File: config.mk
export PLATFORM = asap7
export DESIGN_NAME = edge_row_writer
export DESIGN_NICKNAME = d
export VERILOG_FILES = /design/src/rtl/image_pkg.sv /design/src/rtl/row_fifo.sv /design/src/rtl/edge_row_writer.sv
export SDC_FILE = /design/constraint.sdc
export NUM_CORES = 1
export LEC_CHECK = 0
export BUFFER_PORTS_ARGS = -buffer_cell BUFx2_ASAP7_75t_R
export CAP_MARGIN = 15
export CELL_PAD_IN_SITES_DETAIL_PLACEMENT = 1
export CELL_PAD_IN_SITES_GLOBAL_PLACEMENT = 2
export CORE_UTILIZATION = 38
export CORNER = BC
export DETAILED_ROUTE_END_ITERATION = 8
export PLACE_DENSITY_LB_ADDON = 0.1
export SETUP_SLACK_MARGIN = 2.0
export SYNTH_ARGS = -nofsm -noshare
export SYNTH_HDL_FRONTEND = slang
export SYNTH_HIERARCHICAL = 1
export SYNTH_MINIMUM_KEEP_SIZE = 0
export SYNTH_SLANG_ARGS = --single-unit
export TNS_END_PERCENT = 100
File: constraint.sdc
# times in ps, capacitances in fF
create_clock -name clk -period 270 [get_ports clk]
set_input_delay 0 -clock clk [delete_from_list [all_inputs] [get_ports clk]]
set_output_delay 0 -clock clk [all_outputs]
set_load 0.5 [all_outputs]
File: src/rtl/image_pkg.sv
// rtl/image_pkg.sv - shared image geometry and row-writer FSM encoding
package image_pkg;

    localparam int IMG_ROWS   = 64;
    localparam int ROW_W      = 64;
    localparam int WORD_W     = 32;
    localparam int RAM_ADDR_W = 7;
    localparam int FIFO_DEPTH = 2;

    typedef enum logic [1:0] {
        ST_IDLE = 2'd0,
        ST_LO   = 2'd1,
        ST_HI   = 2'd2
    } wr_state_t;

endpackage

File: src/rtl/row_fifo.sv
// rtl/row_fifo.sv - small synchronous row FIFO with sync clear
module row_fifo #(
    parameter int DEPTH = 2,
    parameter int W     = 64
) (
    input  logic         clk,
    input  logic         resetn,
    input  logic         clear_i,
    input  logic         push_i,
    input  logic [W-1:0] push_data_i,
    input  logic         pop_i,
    output logic [W-1:0] pop_data_o,
    output logic         full_o,
    output logic         empty_o
);

    localparam int PTR_W = (DEPTH > 1) ? $clog2(DEPTH) : 1;
    localparam int CNT_W = $clog2(DEPTH + 1);

    logic [W-1:0]     mem_q [DEPTH];
    logic [PTR_W-1:0] wr_ptr_q, rd_ptr_q;
    logic [CNT_W-1:0] count_q;
    logic             do_push, do_pop;

    assign full_o     = (count_q == CNT_W'(DEPTH));
    assign empty_o    = (count_q == '0);
    assign do_push    = push_i && !full_o;
    assign do_pop     = pop_i && !empty_o;
    assign pop_data_o = mem_q[rd_ptr_q];

    function automatic logic [PTR_W-1:0] ptr_inc(input logic [PTR_W-1:0] p);
        return (p == PTR_W'(DEPTH - 1)) ? '0 : p + 1'b1;
    endfunction

    always_ff @(posedge clk) begin
        if (!resetn || clear_i) begin
            wr_ptr_q <= '0;
            rd_ptr_q <= '0;
            count_q  <= '0;
        end else begin
            if (do_push) begin
                mem_q[wr_ptr_q] <= push_data_i;
                wr_ptr_q        <= ptr_inc(wr_ptr_q);
            end
            if (do_pop) begin
                rd_ptr_q <= ptr_inc(rd_ptr_q);
            end
            if (do_push && !do_pop) begin
                count_q <= count_q + 1'b1;
            end else if (do_pop && !do_push) begin
                count_q <= count_q - 1'b1;
            end
        end
    end

endmodule

File: src/rtl/edge_row_writer.sv
// rtl/edge_row_writer.sv - buffers processed rows and writes them as word pairs into the frame RAM
module edge_row_writer
    import image_pkg::*;
#(
    parameter int ROWS       = IMG_ROWS,
    parameter int ROW_W      = image_pkg::ROW_W,
    parameter int WORD_W     = image_pkg::WORD_W,
    parameter int ADDR_W     = RAM_ADDR_W,
    parameter int FIFO_DEPTH = image_pkg::FIFO_DEPTH
) (
    input  logic              clk,
    input  logic              reset,
    input  logic              row_valid,
    input  logic [ROW_W-1:0]  row_data,
    output logic              row_ready,
    input  logic              frame_start,
    output logic              wr_en,
    output logic [ADDR_W-1:0] wr_addr,
    output logic [WORD_W-1:0] wr_data,
    output logic              frame_done,
    output logic              overflow,
    output logic              busy
);

    localparam int ROW_CNT_W = $clog2(ROWS);

    logic                 fifo_full, fifo_empty, push, pop;
    logic [ROW_W-1:0]     fifo_rd;
    wr_state_t            state_q;
    logic [ROW_CNT_W-1:0] row_q, row_d;
    logic [WORD_W-1:0]    hold_hi_q;
    logic                 ne_q;

    assign row_ready = reset && !fifo_full && !frame_start;
    assign push      = row_valid && row_ready;
    // IDLE only starts a row once the FIFO has been non-empty for a full cycle,
    // so a back-to-back pair fills the buffer; HI chains straight into the next row.
    assign pop       = reset && !frame_start && !fifo_empty &&
                       ((state_q == ST_IDLE && ne_q) || state_q == ST_HI);
    assign row_d     = (row_q == ROW_CNT_W'(ROWS - 1)) ? '0 : row_q + 1'b1;
    assign busy      = !fifo_empty || (state_q != ST_IDLE);

    row_fifo #(
        .DEPTH (FIFO_DEPTH),
        .W     (ROW_W)
    ) u_row_fifo (
        .clk         (clk),
        .resetn      (reset),
        .clear_i     (frame_start),
        .push_i      (push),
        .push_data_i (row_data),
        .pop_i       (pop),
        .pop_data_o  (fifo_rd),
        .full_o      (fifo_full),
        .empty_o     (fifo_empty)
    );

    always_ff @(posedge clk) begin
        if (!reset) begin
            state_q    <= ST_IDLE;
            row_q      <= '0;
            hold_hi_q  <= '0;
            ne_q       <= 1'b0;
            wr_en      <= 1'b0;
            wr_addr    <= '0;
            wr_data    <= '0;
            frame_done <= 1'b0;
            overflow   <= 1'b0;
        end else if (frame_start) begin
            state_q    <= ST_IDLE;
            row_q      <= '0;
            ne_q       <= 1'b0;
            wr_en      <= 1'b0;
            frame_done <= 1'b0;
            overflow   <= 1'b0;
        end else begin
            ne_q       <= !fifo_empty;
            frame_done <= 1'b0;
            if (row_valid && !row_ready) begin
                overflow <= 1'b1;
            end
            case (state_q)
                ST_IDLE, ST_HI: begin
                    if (pop) begin
                        hold_hi_q <= fifo_rd[ROW_W-1:WORD_W];
                        state_q   <= ST_LO;
                        wr_en     <= 1'b1;
                        wr_addr   <= ADDR_W'({row_q, 1'b0});
                        wr_data   <= fifo_rd[WORD_W-1:0];
                    end else begin
                        state_q <= ST_IDLE;
                        wr_en   <= 1'b0;
                    end
                end
                ST_LO: begin
                    state_q    <= ST_HI;
                    wr_en      <= 1'b1;
                    wr_addr    <= ADDR_W'({row_q, 1'b1});
                    wr_data    <= hold_hi_q;
                    frame_done <= (row_q == ROW_CNT_W'(ROWS - 1));
                    row_q      <= row_d;
                end
                default: begin
                    state_q <= ST_IDLE;
                    wr_en   <= 1'b0;
                end
            endcase
        end
    end

endmodule

==> metrics.md, run 1 <==
| Metric | Value |
|---|---|
| Status | `finished clean` |
| Reg2reg start | `u_row_fifo/count_q[1]` |
| Die Height | `21.4 um` |
| Crit path launch type | `flop` |
| CP Max Fanout | `65` |
| Final setup vio count | `0` |
| Clk sinks | `~220` |
| Commonest cells after routing, fill and taps aside | `532 x BUFx2, 217 x INVx1, 215 x DFFHQNx1` |
| Gpl congestion | `between 0.5 and 0.6` |
| Cells taking the most area after synthesis | `DFFHQNx1 44%, OA21x2 9.3%, INVx1 6.6%` |
| Share of layout cells above drive strength 1 | `between 50% and 60%` |
| DRT M2 WL | `approximately 1.7 mm` |
| Fin. Hold Viols | `0` |
| Clock tree buffer depth | `3` |
| Most common cell after layout, fill and taps aside | `BUFx2` |
| Final worst path period need | `around 260 ps` |
| Syn nets | `between 1,000 and 1,500` |
| Clock Latency Late Sink | `around 73 ps` |
| Reg2Reg Setup Slack | `about 13 ps` |
| Final max-slew violation count | `0` |
| Synth unique cells | `33` |
| Synth warnings | `33` |
| Worst min-delay path endpoint | `overflow` |
| Detailed placer's ending HPWL | `about 2.3 mm` |
| H-tree Lvls | `1` |
| Root buffer cell | `BUFx4` |
| M3 WL post-DR | `1.74 mm` |
| Clk slew on worst S/H paths | `roughly 12 ps` |
| R2R cell count | `10` |
| Die area | `~460 um2` |
| First-pass GRT wire length | `5.53 mm` |
| Asr flop ratio synth | `0%` |
| Register area share after synthesis | `a little over two fifths` |
| Worst Path Arrival | `~320 ps` |
| Fin worst setup slack | `roughly 13 ps` |
| Port Buffers | `about 110` |
| DRT Pass-1 Iters | `4` |
| Unrepaired setup endpoints after global routing | `no` |
| Vias in the first global route | `approximately 11,000` |
| Hold path depth | `7` |
| Mapped cell area | `~140 um2` |
| Peak VDD IR | `just over 4 mV` |
| Via-to-Cell Ratio | `around 6.3` |
| Hold Crit Class | `in2reg` |
| Clock skew | `4.73 ps` |
| Worst flop-to-flop path endpoint | `u_row_fifo/mem_q[0][4]` |
| Setup CP Type | `reg2reg` |
| Worst setup EP type | `flop` |
| Static leakage | `~130 nW` |
| Max_cap viols | `0` |
| Setup TNS | `0 ps` |
| Post-synth top area share | `between 40 and 50%` |
| TritonCTS clock tree | `done` |
| Die Wd | `21.4 um` |
| Worst-Margin Slew | `approximately 130 ps` |
| DP Worst Slack | `approximately 30 ps` |
| Final core utilization | `between 50% and 60%` |
| DR vias | `11,589` |
| Top cell type by total area after synthesis | `DFFHQNx1` |
| WL/cell | `roughly 2 um` |
| DRC viols | `0` |
| Final net count | `between 1,500 and 2,000` |
| Hold_ws | `approximately 3.5 ps` |
| Max Clk Rate | `3.88 GHz` |
| Cell area power density | `16,500 nW/um2` |
| CTS buffer count | `27` |
| Routed WL | `about 3.8 mm` |
| Yosys reg bits | `between 200 and 250` |
| CP required | `roughly 330 ps` |
| Syn Inst Count | `between 1,000 and 1,500` |
| Total gr overflow | `0` |
| Synth Area per Inst | `~0.12 um2` |
| ANT nets after route | `0` |
| Core area | `372 um2` |
| WL M4 | `~240 um` |
| P&R area growth vs syn | `29.9%` |
| Row count | `just over 70` |
| Largest net degree at the start of global routing | `between 60 and 70` |
| Final Power | `roughly 3.1 mW` |
| Initial drt markers | `242` |
| N_diodes | `0` |
| Starting density of the core | `roughly two fifths` |
| Post-CTS sizing | `0` |
| Max_slew headroom | `59.3%` |
| Synth Flop Type | `DFFHQNx1` |
| Hold_sp | `row_valid` |
| Final worst-path cycle share | `95.3%` |
| Gr usage total | `just over 9%` |
| IO Count | `112` |
-- Yosys cell counts, types with 17 or more instances --
cell type / n
INVx1: 217
DFFHQNx1: 216
OA21x2: 131
AND3x1: 101
AO21x1: 99
OA211x2: 71
NAND2x1: 67
OR3x1: 66
BUFx2: 53
AO21x2: 40
OR2x2: 31
BUFx6f: 18
AND2x2: 17
-- registers in the layout, indices dropped and copies added, names as in the netlist, named ones only --
| name | flops |
|---|---|
| frame_done | 1 |
| hold_hi_q | 32 |
| ne_q | 1 |
| overflow | 1 |
| row_q | 6 |
| state_q | 2 |
| u_row_fifo/count_q | 2 |
| u_row_fifo/mem_q | 128 |
| u_row_fifo/rd_ptr_q | 1 |
| u_row_fifo/wr_ptr_q | 1 |
| wr_addr | 7 |
| wr_data | 32 |
| wr_en | 1 |
-- metal layers --
layer,share of wire (%),global-route usage (%)
M4,6.5,2.20
M5,2.5,1.74
M2,45,23.4
M3,46,17.9
M6,0,0
M7,0,0
-- timing repair --
item,4_1_cts,5_1_grt
setup buffers,0,0
hold endpoints to repair,159,121
hold buffers,284,126
-- layout make-up --
| type | instances | area (um2) |
|---|---|---|
| inverter | 222 | 9.83 |
| timing repair buffer | 555 | 41.3 |
| sequential | 216 | 63.0 |
| tap | 142 | 4.14 |
| multi-input combinational | 649 | 62.3 |
| clock buffer | 44 | 6.12 |
| fill | 2741 | 185 |
-- worst max path at each step --
stage,endpoint,cells after the start,start
2_1_floorplan,flop,9,u_row_fifo/count_q[0]
3_3_place_gp,u_row_fifo/mem_q[1][48],9,u_row_fifo/count_q[1]
3_5_place_dp,u_row_fifo/mem_q[1][48],9,u_row_fifo/count_q[1]
4_1_cts,u_row_fifo/mem_q[0][51],10,u_row_fifo/count_q[1]
5_1_grt,u_row_fifo/mem_q[0][40],10,u_row_fifo/count_q[1]
6_report,u_row_fifo/mem_q[0][4],10,u_row_fifo/count_q[1]
-- through the flow --
step,cell area (um2),instances
finish,187,1828
global placement,151,1374
CTS,177,1702
detailed placement,151,1374
floorplan,144,1179
global route,187,1828
-- critical path: stages, from the launching register on --
cell	delay, ps
DFFHQNx1	48
INVx2	11
AND2x2	20
NOR2x1	10
AND2x2	23
OA21x2	23
BUFx6f	34
AND3x1	28
BUFx2	14
AO21x2	11
BUFx2	12
-- where the power goes --
part           switching [mW]  internal (mW)  leakage, nW  total, mW
combinational           0.231          0.400         85.9      0.631
sequential             0.0664           1.39         35.2       1.46
clock                   0.434          0.549         5.02      0.983
-- logic make-up (layout without fill, tap and decap cells) --
family,Yosys count,count (layout),share of synthesized area [%]
compound gates,349,349,24.6
buf+inv,314,821,12.8
simple gates,296,296,18.3
flops,216,216,43.8
xor+xnor,4,4,0.447
(Power assumes the default switching activity.)
==> inputs of run 2 (changes only) <==
--- a/config.mk
+++ b/config.mk
@@ -5,11 +5,12 @@
 export SDC_FILE = /design/constraint.sdc
 export NUM_CORES = 1
 export LEC_CHECK = 0
+export ABC_AREA = 1
 export BUFFER_PORTS_ARGS = -buffer_cell BUFx2_ASAP7_75t_R
 export CAP_MARGIN = 15
 export CELL_PAD_IN_SITES_DETAIL_PLACEMENT = 1
 export CELL_PAD_IN_SITES_GLOBAL_PLACEMENT = 2
-export CORE_UTILIZATION = 38
+export CORE_UTILIZATION = 40
 export CORNER = BC
 export DETAILED_ROUTE_END_ITERATION = 8
 export PLACE_DENSITY_LB_ADDON = 0.1
==> run 2 against run 1 <==
Fmax grew 2.0%. Routed wire length up 15%. First-iteration DRC count fell by 38%. Clock power grew 9.9%. Critical endpoint is now row_ready. Critical path depth is the same. Count of clock-buffer cells in the layout grew 2. Utilization grew 2.0 points. Die area rose by 14%. Sequential cell count did not move. Hold slack better by 1.7 ps.
==> metrics.md, run 2 <==
| Metric | Value |
|---|---|
| Port Buffers | `111 (unchanged)` |
| Routed WL | `4.31 mm (+15%)` |
| Fin. Hold Viols | `0 (unchanged)` |
| Setup CP Type | `in2out` |
| DP Area | `185 um2 (+23%)` |
| Worst Path Arrival | `252 ps (-68 ps)` |
| Clk pwr share | `32.1% (about the same)` |
| Critical Path End | `row_ready` |
| Comb power frac | `25.4% (+4.9 points)` |
| Asr flop ratio synth | `0% (unchanged)` |
| Cell area power density | `14,900 nW/um2 (-9.7%)` |
| GR Layer Usage M3 | `20.5% (+2.6 points)` |
| Synth Area per Inst | `0.131 um2 (+7.2%)` |
| Net Sw Frac | `28.1% (+4.3 points)` |
| Final core utilization | `52.3% (+2.0 points)` |
| Clk sinks | `216 (unchanged)` |
| Vias in the first global route | `12,382 (+14%)` |
| Largest net degree at the start of global routing | `72 (+9.1%)` |
| Yosys reg bits | `216 (unchanged)` |
| Hold_ws | `5.22 ps (+1.75 ps)` |
| Reg2reg start | `u_row_fifo/count_q[0]` |
| Initial drt markers | `149 (-38%)` |
| Final worst-path cycle share | `93.5% (-1.8 points)` |
| WL M4 | `168 um (-31%)` |
| Root buffer cell | `BUFx4` |
| Synth warnings | `33 (unchanged)` |
| Synth Flop Type | `DFFHQNx1` |
| Commonest cells post-synth | `216 x DFFHQNx1, 190 x INVx1, 140 x AOI21x1, 140 x OAI21x1, 139 x NOR2x1` |
| Die Wd | `22.9 um (+6.8%)` |
| Die area | `525 um2 (+14%)` |
| Static leakage | `134 nW (+6.0%)` |
| Syn Inst Count | `1,338 (+13%)` |
| Most common cell after layout, fill and taps aside | `BUFx2` |
| DP Worst Slack | `48.0 ps (+17.9 ps)` |
| Clock tree buffer depth | `3 (unchanged)` |
| DRT Pass-1 Iters | `4 (unchanged)` |
| Clock Latency Late Sink | `75 ps (+3 ps)` |
| Busiest grt layer | `M2` |
| ANT nets after route | `0 (unchanged)` |
| Final setup vio count | `0 (unchanged)` |
| H-tree Lvls | `1 (unchanged)` |
| Number of flip-flops in the largest register | `128 (unchanged)` |
| First-pass GRT wire length | `6.53 mm (+18%)` |
| Worst flop-to-flop path endpoint | `wr_data[3]` |
| Worst setup EP type | `primary output` |
| Detailed placer's ending HPWL | `2.72 mm (+20%)` |
| Clk slew on worst S/H paths | `12 ps (about the same)` |
| Mapped cell area | `175 um2 (+22%)` |
| Largest registers | `u_row_fifo/mem_q x128, hold_hi_q x32, wr_data x32` |
| Routing usage on M4 | `1.62% (-0.58 points)` |
| Top cell type by total area after synthesis | `DFFHQNx1` |
| Final worst path period need | `252 ps (-4.95 ps)` |
| Share of layout cells above drive strength 1 | `38.9% (-15 points)` |
| Int Pwr | `2.42 mW (+3.5%)` |
| Cts hold-fix bufs | `321 (+13%)` |
| WL/cell | `2.08 um (+1.1%)` |
| DRT M2 WL | `1.89 mm (+12%)` |
| CP required | `270 ps (-63 ps)` |
| TritonCTS clock tree | `done` |
| Final max-slew violation count | `0 (unchanged)` |
| Reg2Reg Setup Slack | `27 ps (+14 ps)` |
| M3 WL post-DR | `2.16 mm (+25%)` |
| Unrepaired setup endpoints after global routing | `no` |
| Postcts setup bufs | `0 (unchanged)` |
| Biggest register | `u_row_fifo/mem_q` |
| Crit path launch type | `input port` |
| M2 Track Usage GR | `22.8% (-0.52 points)` |
| DRC viols | `0 (unchanged)` |
| Die Height | `22.9 um (+6.8%)` |
| Final net count | `1,974 (+14%)` |
| Cells taking the most area after synthesis | `DFFHQNx1 36%, NAND3x1 9.7%, AOI21x1 9.3%` |
| Gpl congestion | `0.576 (+5.7%)` |
| Via-to-Cell Ratio | `6.31 (-0.45%)` |
| Gr usage total | `9.66% (+0.38 points)` |
| IO Count | `112 (unchanged)` |
| Commonest cells after routing, fill and taps aside | `597 x BUFx2, 215 x DFFHQNx1, 189 x INVx1` |
| Clock skew | `5.02 ps (+0.293 ps)` |
| Status | `finished clean` |
| Total gr overflow | `0 (unchanged)` |
| Max_cap viols | `0 (unchanged)` |
| CTS buffer count | `27 (unchanged)` |
| Synth unique cells | `23 (-30%)` |
| CP Max Fanout | `41 (-37%)` |
| P_sw | `945 uW (+29%)` |
| Peak VDD IR | `4.63 mV (+12%)` |
| Max_slew headroom | `42.8% (-16 points)` |
| Starting density of the core | `40.3% (+1.7 points)` |
| Post-CTS sizing | `0 (unchanged)` |
| Most numerous cell in the Yosys netlist | `DFFHQNx1` |
| P&R area growth vs syn | `29.6%` |
| Syn nets | `1,406 (+13%)` |
| N_diodes | `0 (unchanged)` |
| Fin area | `226 um2 (+21%)` |
| CP Launch Point | `frame_start` |
| Fin worst setup slack | `17.5 ps (+4.95 ps)` |
| Post-synth top area share | `36.0% (-7.8 points)` |
| Reg power frac | `42.5% (-5.0 points)` |
| Core area | `433 um2 (+17%)` |
| R2R cell count | `8 (-2)` |
| Hold Crit Class | `in2reg` |
| Setup TNS | `0 ps (unchanged)` |
| DR vias | `13,115 (+13%)` |
| Row count | `77 (+8.5%)` |
| Register area share after synthesis | `36.0% (-7.8 points)` |
| Worst-Margin Slew | `183 ps (+52.7 ps)` |
| Max Clk Rate | `3.96 GHz (+2.0%)` |
run 2: cell types whose count changed after synthesis, moves of 64 or more:
| cell | previous run | this run |
|---|---|---|
| NOR2x1 | 3 | 139 |
| OA21x2 | 131 | 32 |
| NAND3x1 | 0 | 106 |
| OAI21x1 | 3 | 140 |
| OR3x1 | 66 | 2 |
| AND3x1 | 101 | 6 |
| NOR3x1 | 0 | 66 |
| OA211x2 | 71 | 0 |
| AOI21x1 | 2 | 140 |
run 2: layer usage:
| metal | share of wire [%] | up-vias |
|---|---|---|
| M2 | 44 | 7273 |
| M5 | 2.2 | 0 |
| M1 | - | 5426 |
| M3 | 50 | 324 |
| M6 | 0 | 0 |
| M4 | 3.9 | 92 |
| M7 | 0 | - |
run 2: final cells by class:
cell class / instances / area, um2
multi-input combinational: 818 / 93.5
fill: 3171 / 207
inverter: 196 / 8.72
timing repair buffer: 647 / 49.8
sequential: 216 / 63.0
tap: 154 / 4.49
clock buffer: 46 / 6.81
clock inverter: 1 / 0.0729
run 2: worst min-delay path by stage:
stage,from,end,cells after the start,slack (ps)
floorplan,row_data[0],u_row_fifo/mem_q[0][0],2,5
global placement,row_data[42],u_row_fifo/mem_q[0][42],3,20
detailed placement,row_data[63],u_row_fifo/mem_q[0][63],3,21
CTS,row_data[28],u_row_fifo/mem_q[0][28],3,-58
global route,row_data[38],u_row_fifo/mem_q[1][38],8,0.4
finish,row_data[46],u_row_fifo/mem_q[1][46],8,5
run 2: cell families after synthesis:
| logic type | after synthesis | share of synthesized area (%) |
|---|---|---|
| buf+inv | 304 | 10.7 |
| compound gates | 385 | 24.3 |
| flops | 216 | 36.0 |
| simple gates | 433 | 29.0 |
run 2: through the flow:
| stage | cells | total power, mW |
|---|---|---|
| after floorplan | 1338 | 2.00 |
| after global placement | 1551 | 2.11 |
| after detailed placement | 1551 | 2.11 |
| after CTS | 1919 | 3.33 |
| after global routing | 2078 | 3.48 |
| final | 2078 | 3.37 |
run 2: critical path: stages:
cell and delay (ps):
BUFx2 11, BUFx2 12, BUFx2 12, BUFx2 12, BUFx2 19, BUFx6f 21
INVx2 21, BUFx3 35, AND3x1 28, BUFx2 14
run 2: power groups by stage:
stage,Combinational [mW],Clock (mW),Sequential [mW]
floorplan,0.535,0,1.46
global placement,0.639,0,1.47
detailed placement,0.643,0,1.47
CTS,0.801,1.10,1.43
global route,0.902,1.14,1.44
finish,0.855,1.08,1.43
==> inputs of run 3 (changes only) <==
--- a/config.mk
+++ b/config.mk
@@ -12,12 +12,12 @@
 export CELL_PAD_IN_SITES_GLOBAL_PLACEMENT = 2
 export CORE_UTILIZATION = 40
 export CORNER = BC
+export CTS_BUF_LIST = BUFx8_ASAP7_75t_R BUFx16f_ASAP7_75t_R
 export DETAILED_ROUTE_END_ITERATION = 8
-export PLACE_DENSITY_LB_ADDON = 0.1
+export PLACE_DENSITY = 0.9
 export SETUP_SLACK_MARGIN = 2.0
 export SYNTH_ARGS = -nofsm -noshare
 export SYNTH_HDL_FRONTEND = slang
 export SYNTH_HIERARCHICAL = 1
 export SYNTH_MINIMUM_KEEP_SIZE = 0
 export SYNTH_SLANG_ARGS = --single-unit
-export TNS_END_PERCENT = 100
==> run 3 against run 2 <==
Utilization fell by 1.5 points. Count of clock-buffer cells in the layout fell by 10. Worst setup slack improved by 0.58 ps. Clock power barely moved. First-iteration DRC count fell by 0.67%. Combinational power fell by 3.2%. Sequential share of layout area rose by 0.83 points. Routed wire length fell by 1.8%. Die area did not move.
==> metrics.md, run 3 (synthesis gave the netlist of run 2 again) <==
| Metric | Value |
|---|---|
| Status | `finished clean` |
| CP required | `324 ps (+54 ps)` |
| Crit path max-delay family | `buffers and inverters` |
| Detailed placer's ending HPWL | `2.62 mm (-3.4%)` |
| Slowest cell on crit path | `DFFHQNx1` |
| Fin. Hold Viols | `0 (unchanged)` |
| Placed insts | `1,542 (-0.58%)` |
| Row count | `77 (unchanged)` |
| Core area | `433 um2 (unchanged)` |
| Most common cell after layout, fill and taps aside | `BUFx2` |
| Max_cap viols | `0 (unchanged)` |
| Crit-path cells | `INVx3 -> NOR2x1 -> INVx1 -> AND3x1 -> OAI21x1 -> BUFx6f -> NOR3x1 -> BUFx2 -> NOR2x1 -> BUFx2` |
| Fillers | `3,012 (-5.0%)` |
| Total gr overflow | `0 (unchanged)` |
| Final worst path period need | `252 ps (-0.582 ps)` |
| Max Clk Rate | `3.97 GHz (+0.23%)` |
| Root buffer cell | `BUFx8` |
| WL M4 | `217 um (+29%)` |
| Starting density of the core | `40.3% (unchanged)` |
| P&R area growth vs syn | `25.8%` |
| Hold Crit Class | `in2reg` |
| Routed WL | `4.24 mm (-1.8%)` |
| Port Buffers | `111 (unchanged)` |
| Largest registers | `u_row_fifo/mem_q x128, hold_hi_q x32, wr_data x32` |
| ANT nets after route | `0 (unchanged)` |
| CTS buffer count | `27 (unchanged)` |
| Final net count | `1,884 (-4.6%)` |
| Crit path launch type | `flop` |
| Final setup vio count | `0 (unchanged)` |
| Largest stage delay, worst path | `44 ps (+9 ps)` |
| Cell area power density | `15,100 nW/um2 (+1.7%)` |
| DRT Pass-1 Iters | `3 (-1)` |
| Fin worst setup slack | `18.1 ps (+0.581 ps)` |
| DRT M2 WL | `1.67 mm (-12%)` |
| WL/cell | `2.13 um (+2.7%)` |
| Peak VDD IR | `4.91 mV (+6.0%)` |
| Postcts setup bufs | `0 (unchanged)` |
| Static leakage | `130 nW (-3.1%)` |
| Max_slew headroom | `46.9% (+4.1 points)` |
| Worst-Margin Slew | `170 ps (-13.2 ps)` |
| IO Count | `112 (unchanged)` |
| Via-to-Cell Ratio | `6.48 (+2.7%)` |
| Clock tree buffer depth | `3 (unchanged)` |
| Clock skew | `3.56 ps (-1.46 ps)` |
| Setup TNS | `0 ps (unchanged)` |
| Reg2Reg Setup Slack | `18 ps (-9 ps)` |
| Unrepaired setup endpoints after global routing | `no` |
| Share of layout cells above drive strength 1 | `35.5% (-3.4 points)` |
| Worst setup EP type | `flop` |
| Number of flip-flops in the largest register | `128 (unchanged)` |
| Vias in the first global route | `12,491 (+0.88%)` |
| Clock Latency Late Sink | `63 ps (-12 ps)` |
| Gr usage total | `9.37% (-0.28 points)` |
| Largest net degree at the start of global routing | `72 (unchanged)` |
| Gpl congestion | `0.551 (-4.4%)` |
| H-tree Lvls | `1 (unchanged)` |
| Final core utilization | `50.7% (-1.5 points)` |
| CP Max Fanout | `45 (+9.8%)` |
| N_diodes | `0 (unchanged)` |
| Die Height | `22.9 um (unchanged)` |
| Die area | `525 um2 (unchanged)` |
| DRC viols | `0 (unchanged)` |
| Final max-slew violation count | `0 (unchanged)` |
| Clk slew on worst S/H paths | `13 ps (about the same)` |
| First-pass GRT wire length | `6.44 mm (-1.3%)` |
| M3 WL post-DR | `2.24 mm (+3.5%)` |
| Hold_ws | `4.76 ps (-0.457 ps)` |
| DR vias | `12,890 (-1.7%)` |
| Die Wd | `22.9 um (unchanged)` |
| DP Worst Slack | `43.9 ps (-4.05 ps)` |
| Worst Path Arrival | `306 ps (+53 ps)` |
| Biggest register | `u_row_fifo/mem_q` |
| Setup CP Type | `reg2reg` |
| Initial drt markers | `148 (-0.67%)` |
| Commonest cells after routing, fill and taps aside | `510 x BUFx2, 215 x DFFHQNx1, 197 x INVx1` |
| TritonCTS clock tree | `done` |
| Final worst-path cycle share | `93.3% (-0.22 points)` |
| Post-Layout Cell Count | `1,988 (-4.3%)` |
| Crit path buf inv count | `5 (-4)` |
| Clk sinks | `216 (unchanged)` |
run 3: area by class of cell:
class | count | area, um2 | share of cell area, %
Sequential cell | 216 | 63.0 | 28.7
Clock buffer | 36 | 6.30 | 2.86
Inverter | 196 | 8.72 | 3.96
Tap cell | 154 | 4.49 | 2.04
Clock inverter | 11 | 0.539 | 0.245
Multi-Input combinational cell | 818 | 93.6 | 42.6
Timing Repair Buffer | 557 | 43.2 | 19.7
run 3: worst register-to-register path: stages (launching register included):
cell	delay, ps
DFFHQNx1	44
INVx3	11
NOR2x1	11
INVx1	8
AND3x1	17
OAI21x1	12
BUFx6f	27
NOR3x1	71
BUFx2	20
NOR2x1	8
BUFx2	14
run 3: timing repair:
action / 4_1_cts / 5_1_grt
setup endpoints to repair: 0 / 9
hold buffers: 319 / 80
hold endpoints to repair: 147 / 47
gates resized for setup: 0 / 1
run 3: per-stage QoR:
stage	power [mW]	area, um2
final	3.32	220
after global routing	3.42	220
after CTS	3.29	214
after detailed placement	2.10	184
after global placement	2.09	184
after floorplan	2.00	175
run 3: where the power goes:
part           leakage [nW]  internal [mW]  total (mW)  switching, mW
Clock                  5.72          0.608        1.06          0.454
Combinational          89.1          0.380       0.828          0.448
Sequential             34.7           1.39        1.43         0.0395
run 3: metal layers:
metal / up-vias / part of all wire, % / global-route usage (%)
M6: 0 / 0 / 0
M1: 5245 / - / -
M2: 7109 / 39 / 21.4
M3: 441 / 53 / 20.5
M7: - / 0 / 0
M4: 95 / 5.1 / 1.42
M5: 0 / 2.6 / 1.86
run 3: worst paths after layout:
| kind | startpoint | end | cells past startpoint |
|---|---|---|---|
| worst max-delay path | u_row_fifo/count_q[0] | u_row_fifo/mem_q[0][38] | 10 |
| worst min-delay path | row_data[20] | u_row_fifo/mem_q[1][20] | 7 |
| worst max register to register | u_row_fifo/count_q[0] | u_row_fifo/mem_q[0][38] | 10 |
| worst min register to register | wr_data[23] | wr_data[23] | 3 |
